`src/rtl/multicycle_ctrl.sv`:
```
// Control FSM for the multicycle RV32I datapath. It sequences fetch, decode, execute,
// memory and writeback, drives every mux select and write strobe, and counts retired instructions.
module multicycle_ctrl #(
    parameter int INSTRET_W = 32
) (
    input  logic                 clk,
    input  logic                 reset,
    input  logic [31:0]          Instr,
    input  logic                 Zero,
    input  logic                 mem_ready,
    output logic                 MemReq,
    output logic                 MemWrite,
    output logic                 AdrSrc,
    output logic                 IRWrite,
    output logic                 PCWrite,
    output logic                 RegWrite,
    output logic [1:0]           ResultSrc,
    output logic [1:0]           ALUSrcA,
    output logic [1:0]           ALUSrcB,
    output logic [3:0]           ALUControl,
    output logic [2:0]           ImmSrc,
    output logic                 illegal,
    output logic [INSTRET_W-1:0] instret
);

    typedef enum logic [3:0] {
        S_FETCH, S_DECODE, S_MEMADR, S_MEMREAD, S_MEMWB, S_MEMWRITE, S_EXECR, S_EXECI,
        S_ALUWB, S_BRANCH, S_JAL, S_JALR, S_JALR2, S_UPPER, S_TRAP
    } state_t;

    localparam logic [6:0] OP_LOAD  = 7'b0000011;
    localparam logic [6:0] OP_STORE = 7'b0100011;
    localparam logic [6:0] OP_REG   = 7'b0110011;
    localparam logic [6:0] OP_IMM   = 7'b0010011;
    localparam logic [6:0] OP_BR    = 7'b1100011;
    localparam logic [6:0] OP_JAL   = 7'b1101111;
    localparam logic [6:0] OP_JALR  = 7'b1100111;
    localparam logic [6:0] OP_LUI   = 7'b0110111;
    localparam logic [6:0] OP_AUIPC = 7'b0010111;

    localparam logic [3:0] ALU_ADD = 4'b0000, ALU_SUB = 4'b0001, ALU_AND = 4'b0010,
                           ALU_OR  = 4'b0011, ALU_XOR = 4'b0100, ALU_SLT = 4'b0101,
                           ALU_SLTU = 4'b0110, ALU_SLL = 4'b0111, ALU_SRL = 4'b1000,
                           ALU_SRA = 4'b1001;

    state_t     state, next_state;
    logic [6:0] opcode;
    logic [2:0] funct3;
    logic       funct7b5;
    logic       retire;
    logic       unused_instr;

    assign opcode       = Instr[6:0];
    assign funct3       = Instr[14:12];
    assign funct7b5     = Instr[30];
    assign unused_instr = ^{Instr[31], Instr[29:15], Instr[11:7]};

    // Register-register ops use funct7b5 for SUB; immediate ops only for SRAI.
    function automatic logic [3:0] alu_decode(input logic [2:0] f3, input logic f7b5,
                                              input logic is_reg);
        case (f3)
            3'b000:  alu_decode = (is_reg && f7b5) ? ALU_SUB : ALU_ADD;
            3'b001:  alu_decode = ALU_SLL;
            3'b010:  alu_decode = ALU_SLT;
            3'b011:  alu_decode = ALU_SLTU;
            3'b100:  alu_decode = ALU_XOR;
            3'b101:  alu_decode = f7b5 ? ALU_SRA : ALU_SRL;
            3'b110:  alu_decode = ALU_OR;
            default: alu_decode = ALU_AND;
        endcase
    endfunction

    function automatic logic [3:0] branch_alu(input logic [2:0] f3);
        case (f3)
            3'b000, 3'b001: branch_alu = ALU_SUB;
            3'b100, 3'b101: branch_alu = ALU_SLT;
            3'b110, 3'b111: branch_alu = ALU_SLTU;
            default:        branch_alu = ALU_ADD;
        endcase
    endfunction

    // Zero set means equal (SUB) or "not less than" (SLT/SLTU result of 0).
    function automatic logic branch_taken(input logic [2:0] f3, input logic z);
        case (f3)
            3'b000, 3'b101, 3'b111: branch_taken = z;
            3'b001, 3'b100, 3'b110: branch_taken = ~z;
            default:                branch_taken = 1'b0;
        endcase
    endfunction

    always_comb begin
        next_state = state;
        case (state)
            S_FETCH:    if (mem_ready) next_state = S_DECODE;
            S_DECODE: begin
                case (opcode)
                    OP_LOAD, OP_STORE: next_state = S_MEMADR;
                    OP_REG:            next_state = S_EXECR;
                    OP_IMM:            next_state = S_EXECI;
                    OP_BR:             next_state = S_BRANCH;
                    OP_JAL:            next_state = S_JAL;
                    OP_JALR:           next_state = S_JALR;
                    OP_LUI, OP_AUIPC:  next_state = S_UPPER;
                    default:           next_state = S_TRAP;
                endcase
            end
            S_MEMADR:   next_state = (opcode == OP_LOAD) ? S_MEMREAD : S_MEMWRITE;
            S_MEMREAD:  if (mem_ready) next_state = S_MEMWB;
            S_MEMWB:    next_state = S_FETCH;
            S_MEMWRITE: if (mem_ready) next_state = S_FETCH;
            S_EXECR,
            S_EXECI:    next_state = S_ALUWB;
            S_ALUWB:    next_state = S_FETCH;
            S_BRANCH:   next_state = (funct3 == 3'b010 || funct3 == 3'b011) ? S_TRAP : S_FETCH;
            S_JAL:      next_state = S_ALUWB;
            S_JALR:     next_state = S_JALR2;
            S_JALR2:    next_state = S_ALUWB;
            S_UPPER:    next_state = S_FETCH;
            default:    next_state = S_TRAP;
        endcase
    end

    // Retirement is the transition back to FETCH from a final state; FETCH holding itself never counts.
    assign retire = (next_state == S_FETCH) &&
                    (state == S_MEMWB || state == S_MEMWRITE || state == S_ALUWB ||
                     state == S_BRANCH || state == S_UPPER);

    always_ff @(posedge clk or posedge reset) begin
        if (reset) begin
            state   <= S_FETCH;
            instret <= '0;
        end else begin
            state <= next_state;
            if (retire) instret <= instret + INSTRET_W'(1);
        end
    end

    always_comb begin
        case (opcode)
            OP_STORE:         ImmSrc = 3'b001;
            OP_BR:            ImmSrc = 3'b010;
            OP_JAL:           ImmSrc = 3'b011;
            OP_LUI, OP_AUIPC: ImmSrc = 3'b100;
            default:          ImmSrc = 3'b000;
        endcase
    end

    always_comb begin
        MemReq     = 1'b0;
        MemWrite   = 1'b0;
        AdrSrc     = 1'b0;
        IRWrite    = 1'b0;
        PCWrite    = 1'b0;
        RegWrite   = 1'b0;
        ResultSrc  = 2'b00;
        ALUSrcA    = 2'b00;
        ALUSrcB    = 2'b00;
        ALUControl = ALU_ADD;
        illegal    = 1'b0;
        case (state)
            S_FETCH: begin
                MemReq    = 1'b1;
                ALUSrcB   = 2'b10;
                ResultSrc = 2'b10;
                IRWrite   = mem_ready;
                PCWrite   = mem_ready;
            end
            S_DECODE:   begin ALUSrcA = 2'b01; ALUSrcB = 2'b01; end
            S_MEMADR:   begin ALUSrcA = 2'b10; ALUSrcB = 2'b01; end
            S_MEMREAD:  begin MemReq = 1'b1; AdrSrc = 1'b1; end
            S_MEMWB:    begin ResultSrc = 2'b01; RegWrite = 1'b1; end
            S_MEMWRITE: begin MemReq = 1'b1; MemWrite = 1'b1; AdrSrc = 1'b1; end
            S_EXECR: begin
                ALUSrcA    = 2'b10;
                ALUControl = alu_decode(funct3, funct7b5, 1'b1);
            end
            S_EXECI: begin
                ALUSrcA    = 2'b10;
                ALUSrcB    = 2'b01;
                ALUControl = alu_decode(funct3, funct7b5, 1'b0);
            end
            S_ALUWB:    RegWrite = 1'b1;
            S_BRANCH: begin
                ALUSrcA    = 2'b10;
                ALUControl = branch_alu(funct3);
                PCWrite    = branch_taken(funct3, Zero);
            end
            S_JAL, S_JALR2: begin ALUSrcA = 2'b01; ALUSrcB = 2'b10; PCWrite = 1'b1; end
            S_JALR:     begin ALUSrcA = 2'b10; ALUSrcB = 2'b01; end
            S_UPPER: begin
                RegWrite  = 1'b1;
                ResultSrc = (opcode == OP_LUI) ? 2'b11 : 2'b00;
            end
            S_TRAP:     illegal = 1'b1;
            default:    ;
        endcase
        // Reset lands in FETCH, whose request must not leak out while reset is still high.
        if (reset) begin
            MemReq   = 1'b0;
            MemWrite = 1'b0;
            IRWrite  = 1'b0;
            PCWrite  = 1'b0;
            RegWrite = 1'b0;
        end
    end

endmodule

```
`config.mk`:
```
export PLATFORM = asap7
export DESIGN_NAME = multicycle_ctrl
export DESIGN_NICKNAME = d
export VERILOG_FILES = /design/src/rtl/multicycle_ctrl.sv
export SDC_FILE = /design/constraint.sdc
export NUM_CORES = 1
export LEC_CHECK = 0
export BUFFER_PORTS_ARGS = -buffer_cell BUFx2_ASAP7_75t_R
export CAP_MARGIN = 20
export CELL_PAD_IN_SITES_DETAIL_PLACEMENT = 1
export CELL_PAD_IN_SITES_GLOBAL_PLACEMENT = 1
export CORE_UTILIZATION = 42
export CORNER = TC
export CTS_BUF_LIST = BUFx8_ASAP7_75t_R
export CTS_CLUSTER_DIAMETER = 40
export DETAILED_ROUTE_END_ITERATION = 16
export GPL_TIMING_DRIVEN = 0
export MAX_ROUTING_LAYER = M5
export PLACE_DENSITY_LB_ADDON = 0.2
export SYNTH_ARGS = -nofsm -noshare
export SYNTH_HDL_FRONTEND = slang
export SYNTH_SLANG_ARGS = --single-unit
export TNS_END_PERCENT = 5
```
`constraint.sdc`:
```
# times in ps, capacitances in fF
create_clock -name clk -period 370 [get_ports clk]
set_input_delay 0 -clock clk [delete_from_list [all_inputs] [get_ports clk]]
set_output_delay 0 -clock clk [all_outputs]
set_load 1 [all_outputs]
```
`asap7_excerpts/config.mk`:
```
# From asap7/config.mk (excerpt)
# The design's config.mk overrides what is set with ?=.
export DONT_USE_CELLS          = *x1p*_ASAP7* *xp*_ASAP7*
export DONT_USE_CELLS          += SDF* ICG*
export IO_PLACER_H             ?= M4
export IO_PLACER_V             ?= M5
export PLACE_DENSITY ?= 0.60
export MIN_ROUTING_LAYER       ?= M2
export MIN_CLK_ROUTING_LAYER   ?= M4
export MAX_ROUTING_LAYER       ?= M7
```
`asap7_excerpts/tech.lef`:
```
# From asap7/lef/asap7_tech_1x_201209.lef (excerpt)
LAYER M2
  TYPE ROUTING ;
  DIRECTION HORIZONTAL ;
  WIDTH 0.018 ;
  PITCH 0.045 0.036 ;
END M2
LAYER M3
  TYPE ROUTING ;
  DIRECTION VERTICAL ;
  PITCH 0.036 ;
  WIDTH 0.018 ;
END M3
LAYER M4
  TYPE ROUTING ;
  DIRECTION HORIZONTAL ;
  PITCH 0.048 ;
  WIDTH 0.024 ;
END M4
LAYER M5
  TYPE ROUTING ;
  DIRECTION VERTICAL ;
  PITCH 0.048 ;
  WIDTH 0.024 ;
END M5
LAYER M6
  TYPE ROUTING ;
  DIRECTION HORIZONTAL ;
  PITCH 0.064 ;
  WIDTH 0.032 ;
END M6
LAYER M7
  TYPE ROUTING ;
  DIRECTION VERTICAL ;
  PITCH 0.064 ;
  WIDTH 0.032 ;
  TYPE ROUTING ;
  DIRECTION VERTICAL ;
END M7
# From asap7/lef/asap7sc7p5t_28_R_1x_220121a.lef (excerpt)
SITE asap7sc7p5t
  CLASS CORE ;
  SIZE 0.054 BY 0.270 ;
END asap7sc7p5t
```
`asap7_excerpts/setRC.tcl`:
```
# From asap7/setRC.tcl (excerpt)
# Resistance in kohm and capacitance in fF, per um of wire. Final timing uses extracted values instead.
set_layer_rc -layer M2 -resistance 4.62311E-02 -capacitance 1.84542E-01
set_layer_rc -layer M3 -resistance 3.63251E-02 -capacitance 1.53955E-01
set_layer_rc -layer M4 -resistance 2.03083E-02 -capacitance 1.89434E-01
set_layer_rc -layer M5 -resistance 1.93005E-02 -capacitance 1.71593E-01
set_layer_rc -layer M6 -resistance 1.18619E-02 -capacitance 1.76146E-01
set_layer_rc -layer M7 -resistance 1.25311E-02 -capacitance 1.47030E-01
set_wire_rc -signal -resistance 3.23151E-02 -capacitance 1.73323E-01
set_wire_rc -clock -resistance 5.13971E-02 -capacitance 1.44549E-01
```
`asap7_excerpts/cells.lib`:
```
/* Parts of the Liberty data used for synthesis and timing (excerpt, values as in the source). It
   holds, for a selection of cell families, the type with the most total area after synthesis of the
   first run. It also covers part of the worst setup path after synthesis of the first run. Delay
   tables are given for some arcs of that path, cut to the rows and columns near its slews and
   loads. Where several tables fit an arc's edges, the slowest sets its delay; tables that set no
   delay on this path are left out. All files have the units and conditions of the first. Other
   cells, attributes and tables are omitted. */
/* asap7/lib/NLDM/asap7sc7p5t_INVBUF_RVT_TT_nldm_220122.lib.gz */
library (asap7sc7p5t_INVBUF_RVT_TT_nldm_211120) {
  delay_model : table_lookup;
  capacitive_load_unit (1,ff);
  leakage_power_unit : "1pW";
  time_unit : "1ps";
  voltage_unit : "1V";
  nom_temperature : 25;
  nom_voltage : 0.7;
  operating_conditions (PVT_0P7V_25C) {
    process : 1;
    temperature : 25;
    voltage : 0.7;
  }
  lu_table_template (delay_template_7x7_x1) {
    variable_1 : input_net_transition;
    variable_2 : total_output_net_capacitance;
  }
  cell (BUFx2_ASAP7_75t_R) {
    area : 0.0729;
    pin (Y) {
      direction : output;
      function : "A";
      timing () {
        related_pin : "A";
        timing_sense : positive_unate;
        timing_type : combinational;
        cell_fall (delay_template_7x7_x1) {
          index_1 ("10, 20");
          index_2 ("2.88, 5.76");
          values ( \
            "23.2247, 28.4881", \
            "26.8191, 32.0155" \
          );
        }
      }
    }
    pin (A) {
      direction : input;
      capacitance : 0.534279;
      rise_capacitance : 0.534279;
      fall_capacitance : 0.53423;
    }
  }
  cell (INVx1_ASAP7_75t_R) {
    area : 0.04374;
    leakage_power () {
      value : 51.1588;
    }
    pin (Y) {
      direction : output;
      function : "!A";
    }
    pin (A) {
      direction : input;
      capacitance : 0.619928;
      rise_capacitance : 0.619928;
      fall_capacitance : 0.619647;
    }
  }
}
/* asap7/lib/NLDM/asap7sc7p5t_SEQ_RVT_TT_nldm_220123.lib */
library (asap7sc7p5t_SEQ_RVT_TT_nldm_220123) {
  lu_table_template (delay_template_7x7) {
    variable_1 : input_net_transition;
    variable_2 : total_output_net_capacitance;
  }
  cell (DFFASRHQNx1_ASAP7_75t_R) {
    area : 0.37908;
    leakage_power () {
      value : 288.555;
    }
    pin (QN) {
      direction : output;
      function : "IQN";
      timing () {
        related_pin : "CLK";
        timing_sense : non_unate;
        timing_type : rising_edge;
        cell_fall (delay_template_7x7) {
          index_1 ("5, 10");
          index_2 ("2.88, 5.76");
          values ( \
            "67.2161, 80.6453", \
            "68.9454, 82.3745" \
          );
        }
      }
    }
    pin (CLK) {
      direction : input;
      capacitance : 0.462899;
      rise_capacitance : 0.462899;
      fall_capacitance : 0.461096;
    }
    pin (D) {
      direction : input;
      capacitance : 0.561679;
      rise_capacitance : 0.561679;
      fall_capacitance : 0.558755;
    }
    pin (RESETN) {
      direction : input;
      capacitance : 0.73979;
      rise_capacitance : 0.73979;
      fall_capacitance : 0.737324;
    }
    pin (SETN) {
      direction : input;
      capacitance : 1.07945;
      rise_capacitance : 1.07724;
      fall_capacitance : 1.07945;
    }
    ff (IQN,IQNN) {
      clear : "!SETN";
      clocked_on : "CLK";
      next_state : "!D";
      preset : "!RESETN";
    }
  }
}
/* asap7/lib/NLDM/asap7sc7p5t_SIMPLE_RVT_TT_nldm_211120.lib.gz */
library (asap7sc7p5t_SIMPLE_RVT_TT_nldm_211120) {
  lu_table_template (delay_template_7x7_x1) {
    variable_1 : input_net_transition;
    variable_2 : total_output_net_capacitance;
  }
  cell (AND3x1_ASAP7_75t_R) {
    area : 0.08748;
    leakage_power () {
      value : 100.76;
    }
    pin (Y) {
      direction : output;
      function : "(A * B * C)";
    }
    pin (A) {
      direction : input;
      capacitance : 0.589755;
      rise_capacitance : 0.589102;
      fall_capacitance : 0.589755;
    }
    pin (B) {
      direction : input;
      capacitance : 0.553015;
      rise_capacitance : 0.553015;
      fall_capacitance : 0.541101;
    }
    pin (C) {
      direction : input;
      capacitance : 0.55229;
      rise_capacitance : 0.55229;
      fall_capacitance : 0.539277;
    }
  }
  cell (OR2x2_ASAP7_75t_R) {
    area : 0.08748;
    pin (Y) {
      direction : output;
      function : "(A) + (B)";
      timing () {
        related_pin : "B";
        timing_sense : positive_unate;
        timing_type : combinational;
        cell_fall (delay_template_7x7_x1) {
          index_1 ("20, 40");
          index_2 ("1.44, 2.88");
          values ( \
            "27.3217, 30.7461", \
            "33.2661, 36.7419" \
          );
        }
      }
    }
    pin (A) {
      direction : input;
      capacitance : 0.506717;
      rise_capacitance : 0.495458;
      fall_capacitance : 0.506717;
    }
    pin (B) {
      direction : input;
      capacitance : 0.520764;
      rise_capacitance : 0.520764;
      fall_capacitance : 0.519559;
    }
  }
  cell (OR4x1_ASAP7_75t_R) {
    area : 0.10206;
    leakage_power () {
      value : 88.8269;
    }
    pin (Y) {
      direction : output;
      function : "(A) + (B) + (C) + (D)";
      timing () {
        related_pin : "A";
        timing_sense : positive_unate;
        timing_type : combinational;
        cell_fall (delay_template_7x7_x1) {
          index_1 ("40, 80");
          index_2 ("1.44, 2.88");
          values ( \
            "44.657, 51.1899", \
            "53.5045, 60.4767" \
          );
        }
      }
      timing () {
        related_pin : "C";
        timing_sense : positive_unate;
        timing_type : combinational;
        cell_fall (delay_template_7x7_x1) {
          index_1 ("20, 40, 80");
          index_2 ("1.44, 2.88, 5.76");
          values ( \
            "43.1296, 49.7185, 60.7637", \
            "46.9748, 53.553, 64.5761", \
            "53.1594, 59.9944, 71.2785" \
          );
        }
      }
    }
    pin (A) {
      direction : input;
      capacitance : 0.596175;
      rise_capacitance : 0.596175;
      fall_capacitance : 0.592498;
    }
    pin (B) {
      direction : input;
      capacitance : 0.551855;
      rise_capacitance : 0.541074;
      fall_capacitance : 0.551855;
    }
    pin (C) {
      direction : input;
      capacitance : 0.547777;
      rise_capacitance : 0.537029;
      fall_capacitance : 0.547777;
    }
    pin (D) {
      direction : input;
      capacitance : 0.567232;
      rise_capacitance : 0.554792;
      fall_capacitance : 0.567232;
    }
  }
  cell (XNOR2x1_ASAP7_75t_R) {
    area : 0.17496;
    leakage_power () {
      value : 232.348;
    }
    pin (Y) {
      direction : output;
      function : "(A * B) + (!A * !B)";
      timing () {
        related_pin : "B";
        timing_sense : negative_unate;
        timing_type : combinational;
        when : "!A";
        cell_rise (delay_template_7x7_x1) {
          index_1 ("10, 20, 40");
          index_2 ("0.72, 1.44");
          values ( \
            "11.5028, 14.4283", \
            "13.9732, 17.0987", \
            "17.5456, 21.2578" \
          );
        }
      }
    }
    pin (A) {
      direction : input;
      capacitance : 1.51956;
      rise_capacitance : 1.48636;
      fall_capacitance : 1.51956;
    }
    pin (B) {
      direction : input;
      capacitance : 1.51635;
      rise_capacitance : 1.50544;
      fall_capacitance : 1.51635;
    }
  }
}
```
==> The excerpt's cells in the synthesized netlist of the first run <==
{ "synth_cell_usage": {"columns": ["cell", "count", "total_area_um2"], "rows": [
  ["DFFASRHQNx1", 36, 13.647],
  ["XNOR2x1", 18, 3.149],
  ["INVx1", 49, 2.143],
  ["OR4x1", 21, 2.143],
  ["AND3x1", 23, 2.012],
  ["BUFx2", 7, 0.510],
  ["OR2x2", 3, 0.262],
  ["types not in the excerpt (25)", 119, 13.093],
  ["all cells", 276, 36.960]
]} }

==> Slew, load and delay along the worst setup path after synthesis of the first run <==
Ideal clock, no wire load.
{ "synth_path_start": {"path_type": "reg-to-reg", "launch_clk_at_ps": 0.0} }
{ "synth_arcs": {"columns": ["cell", "pins", "edges", "in_slew_ps", "fanout", "load_fF", "arc_delay_ps"], "rows": [
  ["DFFASRHQNx1", "CLK to QN", "rise to fall", 0.0, 6, 4.16, 71.5],
  ["OR4x1", "A to Y", "fall to fall", 46.3, 4, 2.24, 49.7],
  ["OR4x1", "C to Y", "fall to fall", 24.9, 7, 4.51, 56.9],
  ["OR2x2", "B to Y", "fall to fall", 39.2, 4, 2.05, 34.5],
  ["BUFx2", "A to Y", "fall to fall", 14.0, 10, 5.35, 29.1],
  ["OR5x1", "D to Y", "fall to fall", 22.4, 1, 1.52, 53.2],
  ["XNOR2x1", "B to Y", "fall to rise", 22.2, 1, 0.56, 13.7]
]} }
{ "synth_path_end": {"arrival_ps": 308.5, "required_ps": 344.1, "slack_ps": 35.6} }

==> metrics.yaml, run 1 <==
dp_hpwl_um: 671
dr_total_vias: 2983
synth_area_um2: 37.0
insertion_delay_ps: 48
rows: 34
arrival_ps: 389
endpoint_kind: "register"
overflow: 0
antenna-diode-count: 0
timing_worst_slew_pin_value_ps: 98.0
setup_slack_ps: 11.7
avgSynthCellArea_um2: 0.134
drv_cap: 0
crit_family: "simple AND/OR/NAND/NOR gates"
critPathRequiredTime_ps: 401
placed_area_um2: 45.6
via_per_inst: 6.51
final_cell_mix: "76 x BUFx2, 48 x INVx1, 36 x DFFASRHQNx1, 36 x TIEHIx1, 23 x AND3x1"
grt_pass1_wl_mm: 1.40
syn_inst: 276
cpMaxStageDelayCell: "DFFASRHQNx1"
setup_violations: 0
firstDrtPassIters: 3
clkTransAtPathRegs_ps: 16
outcome: "finished, final reports clean"
grt_max_degree: 23
finalInstanceArea_um2: 47.1
wire_per_inst_um: 1.89
drt_iter0_markers: 76
fp.dieW_um: 11.4
tns_ps: 0
rsz0062_at_grt: "false"
path_cells: "INVx2 -> AND3x1 -> OA21x2 -> OR4x2 -> BUFx3 -> OR3x1 -> XNOR2x2"
fin_crit_sh: 0.968
dp.cells: 446
crit_type: "register to register"
critPathMaxStageDelay_ps: 82
drc: 0
slew_violations: 0
h-tree-depth: 2
portBuffers: 66
startpoint_type: "register"
wl_um: 867
grt_pass1_vias: 3033
die_height_um: 11.4
place_congestion: 0.599
top_usage_layer: "M2"
fmax_mhz: 2790
clockBufferDepth: 2
fin_skew_ps: 2.44
drive_gt1_frac: 0.351
synthFlopType: "DFFASRHQNx1"
leakage_nw: 37.8
die_area_um2: 130
min_path_type: "input port to asynchronous set/reset pin"
cellPowerDensity_nw_per_um2: 16900
cts-root-buf: "BUFx8"
final_cells: 458
slew_headroom: 0.694
synth_cell_types: 32
synthToLayoutAreaGrowth_pct: 27.3
gr-usage-m2: 0.191
worstPathMaxFanout: 10
core-area_um2: 85.8
cts_buffers: 5
finalNetCount: 425
ant_nets: 0
ys_seq_elements: 36
grt_usage: 0.109
ios: 88
worst_ir_drop_vdd_uv: 5460
layout_commonest_cell: "BUFx2"
yosysSeqAreaShare: 0.369
period_minus_slack_ps: 358
tritoncts: "built"
initial_utilization: 0.431
yosys_warnings: 1
hold_viol_final: 0
grt_use_m4: 0.0214
use_m3: 0.174
cp_num_buf_inv: 2
cts_num_sinks: 36
async_flop_share: 1.00
pre_cts_ws_ps: 0.914
-- final cells by class --
class | instances | area (um^2)
buffer | 11 | 0.977
sequential | 36 | 13.6
tie | 36 | 1.57
multi-input combinational | 179 | 20.1
fill | 633 | 38.7
clock inverter | 2 | 0.131
timing repair buffer | 71 | 5.38
inverter | 49 | 2.17
clock buffer | 6 | 1.05
tap | 68 | 1.98
-- layer usage --
layer	vias up	wire length, um
M3	191	425
M2	1635	316
M4	37	95
M1	1120	-
M7	-	0
M5	0	29
M6	0	0
-- cells by family (layout without fill, tap and decap cells) --
logic type / Yosys count / count (layout) / synth area share
simple gates: 103 / 103 / 0.267
flops: 36 / 36 / 0.369
xor+xnor: 33 / 33 / 0.150
other cells: 1 / 36 / 0.00118
buf+inv: 60 / 139 / 0.0844
compound gates: 43 / 43 / 0.128
-- where the power goes --
part / internal, W / switching (W)
sequential: 0.000179 / 0.0000462
clock: 0.0000568 / 0.0000416
combinational: 0.000230 / 0.000240
total: 0.000466 / 0.000328
-- metrics by stage --
stage | util | total power [W] | hold slack, ps
after floorplan | - | 0.000575 | 13.2
after global placement | 0.528 | 0.000691 | 43.9
after detailed placement | 0.531 | 0.000697 | 25.5
after CTS | 0.548 | 0.000796 | 6.48
after global routing | 0.549 | 0.000828 | 8.69
final | 0.549 | 0.000794 | 5.43
-- flip-flops by register name, summed over array words and instances (netlist names) --
signal / count
instret: 32
state: 4
-- worst register-to-register path: stages (launching register included) --
cell and delay [ps]:
DFFASRHQNx1 82, INVx2 32, AND3x1 39, OA21x2 28, OR4x2 58, BUFx3 36
OR3x1 37, XNOR2x2 31
-- final timing paths --
check,start,end,slack (ps),cells past startpoint
min reg2reg,instret[31]$_DFFE_PP0P_,instret[31]$_DFFE_PP0P_,67,2
max in group asynchronous,reset,instret[21]$_DFFE_PP0P_,297,5
max,state[0]$_DFF_PP0_,instret[7]$_DFFE_PP0P_,12,7
min,reset,instret[6]$_DFFE_PP0P_,5,4
min in group clk,mem_ready,state[1]$_DFF_PP0_,9,4
max reg2reg,state[0]$_DFF_PP0_,instret[7]$_DFFE_PP0P_,12,7
-- cells in the mapped netlist, drive strengths merged, types with 5 or more instances --
master,instances,area share
AND3,23,0.054
OR5,14,0.044
OR3,17,0.040
XNOR2,31,0.14
INV,49,0.058
OA21,6,0.017
OR4,22,0.061
AND2,14,0.033
AO21,19,0.045
DFFASRHQN,36,0.37
NAND2,5,0.012
BUF,11,0.026
-- what timing repair did --
item / in CTS / in global routing
endpoints found under the hold margin: 17 / 0
gates resized for setup: 1 / 0
setup endpoints to repair: 2 / 2
cloned: 0 / 0
hold buffers: 3 / 0
setup buffers: 0 / 1
Note: power is estimated with default switching activity, not from simulation.
==> run 2: changes to the inputs <==
--- a/config.mk
+++ b/config.mk
@@ -9,7 +9,7 @@
 export CAP_MARGIN = 20
 export CELL_PAD_IN_SITES_DETAIL_PLACEMENT = 1
 export CELL_PAD_IN_SITES_GLOBAL_PLACEMENT = 1
-export CORE_UTILIZATION = 42
+export CORE_UTILIZATION = 38
 export CORNER = TC
 export CTS_BUF_LIST = BUFx8_ASAP7_75t_R
 export CTS_CLUSTER_DIAMETER = 40
==> constraint.sdc (replaced) <==
# times in ps, capacitances in fF
create_clock -name clk -period 290 [get_ports clk]
set_input_delay 0 -clock clk [delete_from_list [all_inputs] [get_ports clk]]
set_output_delay 0 -clock clk [all_outputs]
set_load 1 [all_outputs]
==> run 2 against run 1 <==
  * The run now ends with setup timing unresolved
  * Power rose by 46%
  * Global-route usage fell by 0.34 points
  * Sequential power rose by 22%
  * Core utilization fell by 2.5 points
  * Final cell count rose by 5.0%
  * Maximum frequency rose by 9.1%
  * Critical path type unchanged
  * Largest cell class unchanged
  * Highest routed layer unchanged
==> metrics.yaml, run 2 (synthesis gave the netlist of run 1 again) <==
outcome: "finished with violations"
violations: "setup timing"
via_per_inst: 6.53
crit_type: "register to register"
ant_nets: 0
period_minus_slack_ps: 329
largest-register: "instret"
drv_cap: 0
worst_ir_drop_vdd_uv: 5730
cp_num_buf_inv: 2
die_area_um2: 141
die_height_um: 11.9
h-tree-depth: 2
largestRegisters: "instret: 32 flops, state: 4 flops"
place_congestion: 0.599
portBuffers: 66
critPathMaxStageDelay_ps: 60
arrival_ps: 358
crit_top_cell: "NAND2x1"
rows: 36
worstPathMaxFanout: 7
initial_utilization: 0.387
grt_pass1_vias: 3114
cts_num_sinks: 36
slew_violations: 0
wire_per_inst_um: 1.90
wl_um: 912
tritoncts: "built"
core-area_um2: 95.5
clockBufferDepth: 2
startpoint_type: "register"
crit_family: "simple AND/OR/NAND/NOR gates"
final_cell_mix: "73 x BUFx2, 44 x INVx1, 36 x DFFASRHQNx1, 36 x TIEHIx1, 21 x AND3x1"
timing_worst_slew_pin_value_ps: 105
endpoint_kind: "register"
largest_reg_flops: 32
antenna-diode-count: 0
fin_hold_ws_ps: 5.72
drt_iter0_markers: 97
slew_headroom: 0.670
synthToLayoutAreaGrowth_pct: 35.5
leakage_nw: 43.0
cpMaxStageDelayCell: "DFFASRHQNx1"
drive_gt1_frac: 0.401
layout_commonest_cell: "BUFx2"
fin_crit_sh: 1.13
finalInstanceArea_um2: 50.1
dp_hpwl_um: 676
drc: 0
ios: 88
path_cells: "BUFx6f -> BUFx3 -> NAND2x1 -> NAND2x1 -> AO21x2 -> OR4x1 -> OR5x1 -> XNOR2x2"
final_util: 0.524
grt_max_degree: 23
insertion_delay_ps: 47
grt_pass1_wl_mm: 1.48
overflow: 0
grt_usage: 0.106
dr_total_vias: 3140
fp.dieW_um: 11.9
fmax_mhz: 3040
firstDrtPassIters: 4
min_path_type: "input port to register"
critPathRequiredTime_ps: 320
setup_slack_ps: -38.6
placed_area_um2: 45.8
rsz0062_at_grt: "true"
cts_buffers: 5
cellPowerDensity_nw_per_um2: 23100
cts-root-buf: "BUFx8"
fin_skew_ps: 2.27
hold_viol_final: 0
setup_violations: 33
clkTransAtPathRegs_ps: 15
finalNetCount: 445
## run 2: changes by cell type in the layout (fill, tap and decap cells not counted), moves of 2 or more
cell    change
AND2x2      -2
AND2x4      +2
BUFx3      +12
AND3x1      -2
BUFx2       -3
INVx1       -4
INVx2       +3
BUFx6f      +9
## run 2: power by group
group	total (W)	switching (W)	internal, W
clock network	0.000132	0.0000501	0.0000816
registers	0.000275	0.0000460	0.000229
logic	0.000749	0.000353	0.000395
total	0.00116	0.000449	0.000706
## run 2: worst paths after layout
path / end / start / depth (start not counted) / slack (ps)
worst max-delay path: instret[9]$_DFFE_PP0P_ / state[2]$_DFF_PP0_ / 8 / -39
worst max register to register: instret[9]$_DFFE_PP0P_ / state[2]$_DFF_PP0_ / 8 / -39
min in group asynchronous: instret[8]$_DFFE_PP0P_ / reset / 4 / 6
worst min register to register: instret[31]$_DFFE_PP0P_ / instret[31]$_DFFE_PP0P_ / 2 / 68
max in group asynchronous: instret[30]$_DFFE_PP0P_ / reset / 5 / 213
worst min-delay path: state[1]$_DFF_PP0_ / Instr[2] / 4 / 6
## run 2: through the flow
step	TNS (ps)	worst slack, ps	power (W)	instances
after floorplan	-831	-34.7	0.000736	311
after global placement	-1580	-59.6	0.000883	449
after detailed placement	-1651	-61.5	0.000893	450
after CTS	-1008	-37.8	0.00115	481
after global routing	-1247	-45.5	0.00120	481
final	-1019	-38.6	0.00116	481
## run 2: tightest hold or removal path, stage by stage
cell	delay (ps)
BUFx2	21
AND2x2	24
OAI21x1	13
NAND2x1	8
## run 2: layer usage
layer | track usage | up-vias | routed length (um)
M1 | - | 1161 | -
M2 | 0.195 | 1756 | 369
M3 | 0.161 | 176 | 433
M4 | 0.0195 | 47 | 70
M5 | 0.0226 | 0 | 38
M6 | - | 0 | 0
M7 | - | - | 0
## run 2: area by class of cell
| type | count | area [um^2] |
|---|---|---|
| repair buffers | 91 | 7.45 |
| well taps | 72 | 2.10 |
| flip-flops and latches | 36 | 13.6 |
| clock buffers | 7 | 1.22 |
| plain buffers | 11 | 1.43 |
| multi-input cells | 179 | 20.4 |
| inverters | 49 | 2.22 |
| tie cells | 36 | 1.57 |
| fillers | 711 | 45.5 |
## run 2: what timing repair did
action / CTS / global route
gates resized for setup: 20 / 6
hold endpoints to repair: 17 / 0
setup buffers: 20 / 0
setup endpoints to repair: 36 / 40
gates cloned: 1 / 0
hold buffers: 3 / 0
pin swaps: 16 / 9
==> run 3: changes to the inputs <==
--- a/config.mk
+++ b/config.mk
@@ -5,14 +5,16 @@
 export SDC_FILE = /design/constraint.sdc
 export NUM_CORES = 1
 export LEC_CHECK = 0
+export ABC_AREA = 1
 export BUFFER_PORTS_ARGS = -buffer_cell BUFx2_ASAP7_75t_R
 export CAP_MARGIN = 20
 export CELL_PAD_IN_SITES_DETAIL_PLACEMENT = 1
 export CELL_PAD_IN_SITES_GLOBAL_PLACEMENT = 1
-export CORE_UTILIZATION = 38
+export CORE_UTILIZATION = 40
 export CORNER = TC
 export CTS_BUF_LIST = BUFx8_ASAP7_75t_R
 export CTS_CLUSTER_DIAMETER = 40
+export CTS_CLUSTER_SIZE = 30
 export DETAILED_ROUTE_END_ITERATION = 16
 export GPL_TIMING_DRIVEN = 0
 export MAX_ROUTING_LAYER = M5
==> run 3 against run 2 <==
  * The flow still finishes with violations (setup timing)
  * Clock skew grew 0.073 ps
  * Global-route usage increased by 0.16 points
  * Synthesized area rose by 33%
  * Setup slack better by 16 ps
  * Via count up 17%
  * Power fell by 30%
  * Critical endpoint is now instret[10]$_DFFE_PP0P_
==> metrics.yaml, run 3 <==
hold_viol_final: 0
synth_cell_types: 34
slew_violations: 0
synth_area_leader_cell: "DFFASRHQNx1"
antenna-diode-count: 0
cts_buffers: 5
clockBufferDepth: 2
ios: 88
arrival_ps: 342
period_minus_slack_ps: 313
cts-root-buf: "BUFx8"
fin_hold_ws_ps: 0.165
wire_per_inst_um: 1.85
drt_iter0_markers: 31
finalNetCount: 562
synth_top_area_share: 0.277
startpoint_type: "register"
initial_utilization: 0.412
slew_headroom: 0.755
async_flop_share: 1.00
die_area_um2: 172
finalInstanceArea_um2: 62.8
grt_usage: 0.108
synthToLayoutAreaGrowth_pct: 27.5
overflow: 0
drc: 0
synthTopCellsByArea: "DFFASRHQNx1 28%, NAND2x1 9.9%, XOR2x2 8.1%, NOR2x1 7.8%, INVx1 5.7%"
largestRegisters: "instret: 32 flops, state: 4 flops"
drv_cap: 0
endpoint_kind: "register"
cts_num_sinks: 36
setup_violations: 34
synth_common_cells: "64 x INVx1, 56 x NAND2x1, 44 x NOR2x1, 36 x DFFASRHQNx1, 25 x XOR2x2"
worst_ir_drop_vdd_uv: 3990
grt_max_degree: 25
outcome: "finished with violations"
critPathRequiredTime_ps: 319
layout_commonest_cell: "BUFx2"
grt_pass1_wl_mm: 1.82
rows: 40
via_per_inst: 6.07
largest-register: "instret"
violations: "setup timing"
dr_total_vias: 3679
synth_area_um2: 49.3
setup_slack_ps: -22.7
leakage_nw: 52.2
insertion_delay_ps: 47
portBuffers: 65
tns_ps: -447
grt_pass1_vias: 3828
wl_mm: 1.12
fin_skew_ps: 2.34
fp.dieW_um: 13.1
crit_type: "register to register"
drive_gt1_frac: 0.357
yosys_warnings: 1
largest_reg_flops: 32
placed_area_um2: 58.2
place_congestion: 0.592
syn_inst: 392
h-tree-depth: 2
core-area_um2: 120
tritoncts: "built"
worstPathMaxFanout: 7
rsz0062_at_grt: "true"
fin_crit_sh: 1.08
hold_depth: 5
ys_seq_elements: 36
ant_nets: 0
min_path_type: "input port to register"
timing_worst_slew_pin_value_ps: 78.5
cellPowerDensity_nw_per_um2: 12900
synthFlopType: "DFFASRHQNx1"
dp.cells: 573
power.total_w: 0.000809
ff2ff_path_depth: 11
die_height_um: 13.1
multi_input_area_um2: 31.7
fmax_mhz: 3200
synth_most_common_cell: "INVx1"
firstDrtPassIters: 4
yosysSeqAreaShare: 0.277
avgSynthCellArea_um2: 0.126
clkTransAtPathRegs_ps: 15
fillers: 894
dp_hpwl_um: 887
final_cell_mix: "67 x BUFx2, 61 x INVx1, 53 x NAND2x1, 39 x NOR2x1"
final_cells: 606
ff_latch_area_um2: 13.6
## run 3: cell types whose count changed in the layout (fill, tap and decap cells not counted), sizes merged, moves of 11 or more
cell,change
AOI21,+13
XOR2,+23
AOI211,+12
NOR2,+50
XNOR2,-31
NAND2,+58
OR5,-14
OR3,-12
INV,+25
NAND3,+18
AO21,-11
OR4,-19
OAI21,+18
## run 3: power breakdown
part / internal [W] / switching (W) / leakage, nW / total [W]
logic: 0.000217 / 0.000304 / 44.9 / 0.000521
clock network: 0.0000816 / 0.0000505 / 1.67 / 0.000132
registers: 0.000132 / 0.0000238 / 5.59 / 0.000156
## run 3: logic make-up after synthesis
logic type	share of synthesized area
buffers and inverters	0.0902
AO/OA/AOI/OAI	0.160
XOR/XNOR	0.0813
flip-flops	0.277
AND/OR/NAND/NOR	0.391
other	0.000887
## run 3: final cells by class
type | instances | area share
inverter | 74 | 0.0555
multi-input combinational | 272 | 0.504
tap | 80 | 0.0371
buffer | 9 | 0.0190
tie | 36 | 0.0251
sequential | 36 | 0.217
timing repair buffer | 92 | 0.122
clock buffer | 7 | 0.0195
## run 3: final timing paths
| check | start | slack (ps) | to |
|---|---|---|---|
| worst min-delay path | Instr[5] | 0.2 | state[0]$_DFF_PP0_ |
| worst min register to register | instret[6]$_DFFE_PP0P_ | 63 | instret[6]$_DFFE_PP0P_ |
| worst max register to register | state[0]$_DFF_PP0_ | -23 | instret[10]$_DFFE_PP0P_ |
| worst max-delay path | state[0]$_DFF_PP0_ | -23 | instret[10]$_DFFE_PP0P_ |
| min in group asynchronous | reset | 7 | state[0]$_DFF_PP0_ |
| max in group asynchronous | reset | 211 | instret[17]$_DFFE_PP0P_ |
## run 3: worst max-delay path, cell delays in order, from the launching register on
cell         delay [ps]
DFFASRHQNx1          81
INVx2                29
NAND2x2              13
AOI211x1             23
NOR2x2               18
NAND3x2              25
BUFx12f              24
AOI21x1              11
BUFx6f               26
NAND2x2              18
INVx2                11
NOR2x2               10
## run 3: routing by layer
layer	GRT usage	vias up	wire length, um	part of all wire
M6	-	0	0	0
M7	-	-	0	0
M3	0.181	127	584	0.52
M4	0.0147	40	56	0.050
M5	0.0188	0	38	0.034
M2	0.185	2046	445	0.40
M1	-	1466	-	-
## run 3: stage by stage
stage / setup WS (ps) / utilization
2_1_floorplan: -39.3 / -
3_3_place_gp: -70.0 / 0.484
3_5_place_dp: -73.7 / 0.487
4_1_cts: -22.5 / 0.518
5_1_grt: -32.5 / 0.526
6_report: -22.7 / 0.526
## run 3: what timing repair did
item | CTS | global route
resized for setup | 13 | 15
pin swaps | 10 | 15
setup buffers | 17 | 6
hold buffers | 3 | 0
endpoints found under the setup margin | 38 | 40
gates cloned | 0 | 0
endpoints found under the hold margin | 13 | 0
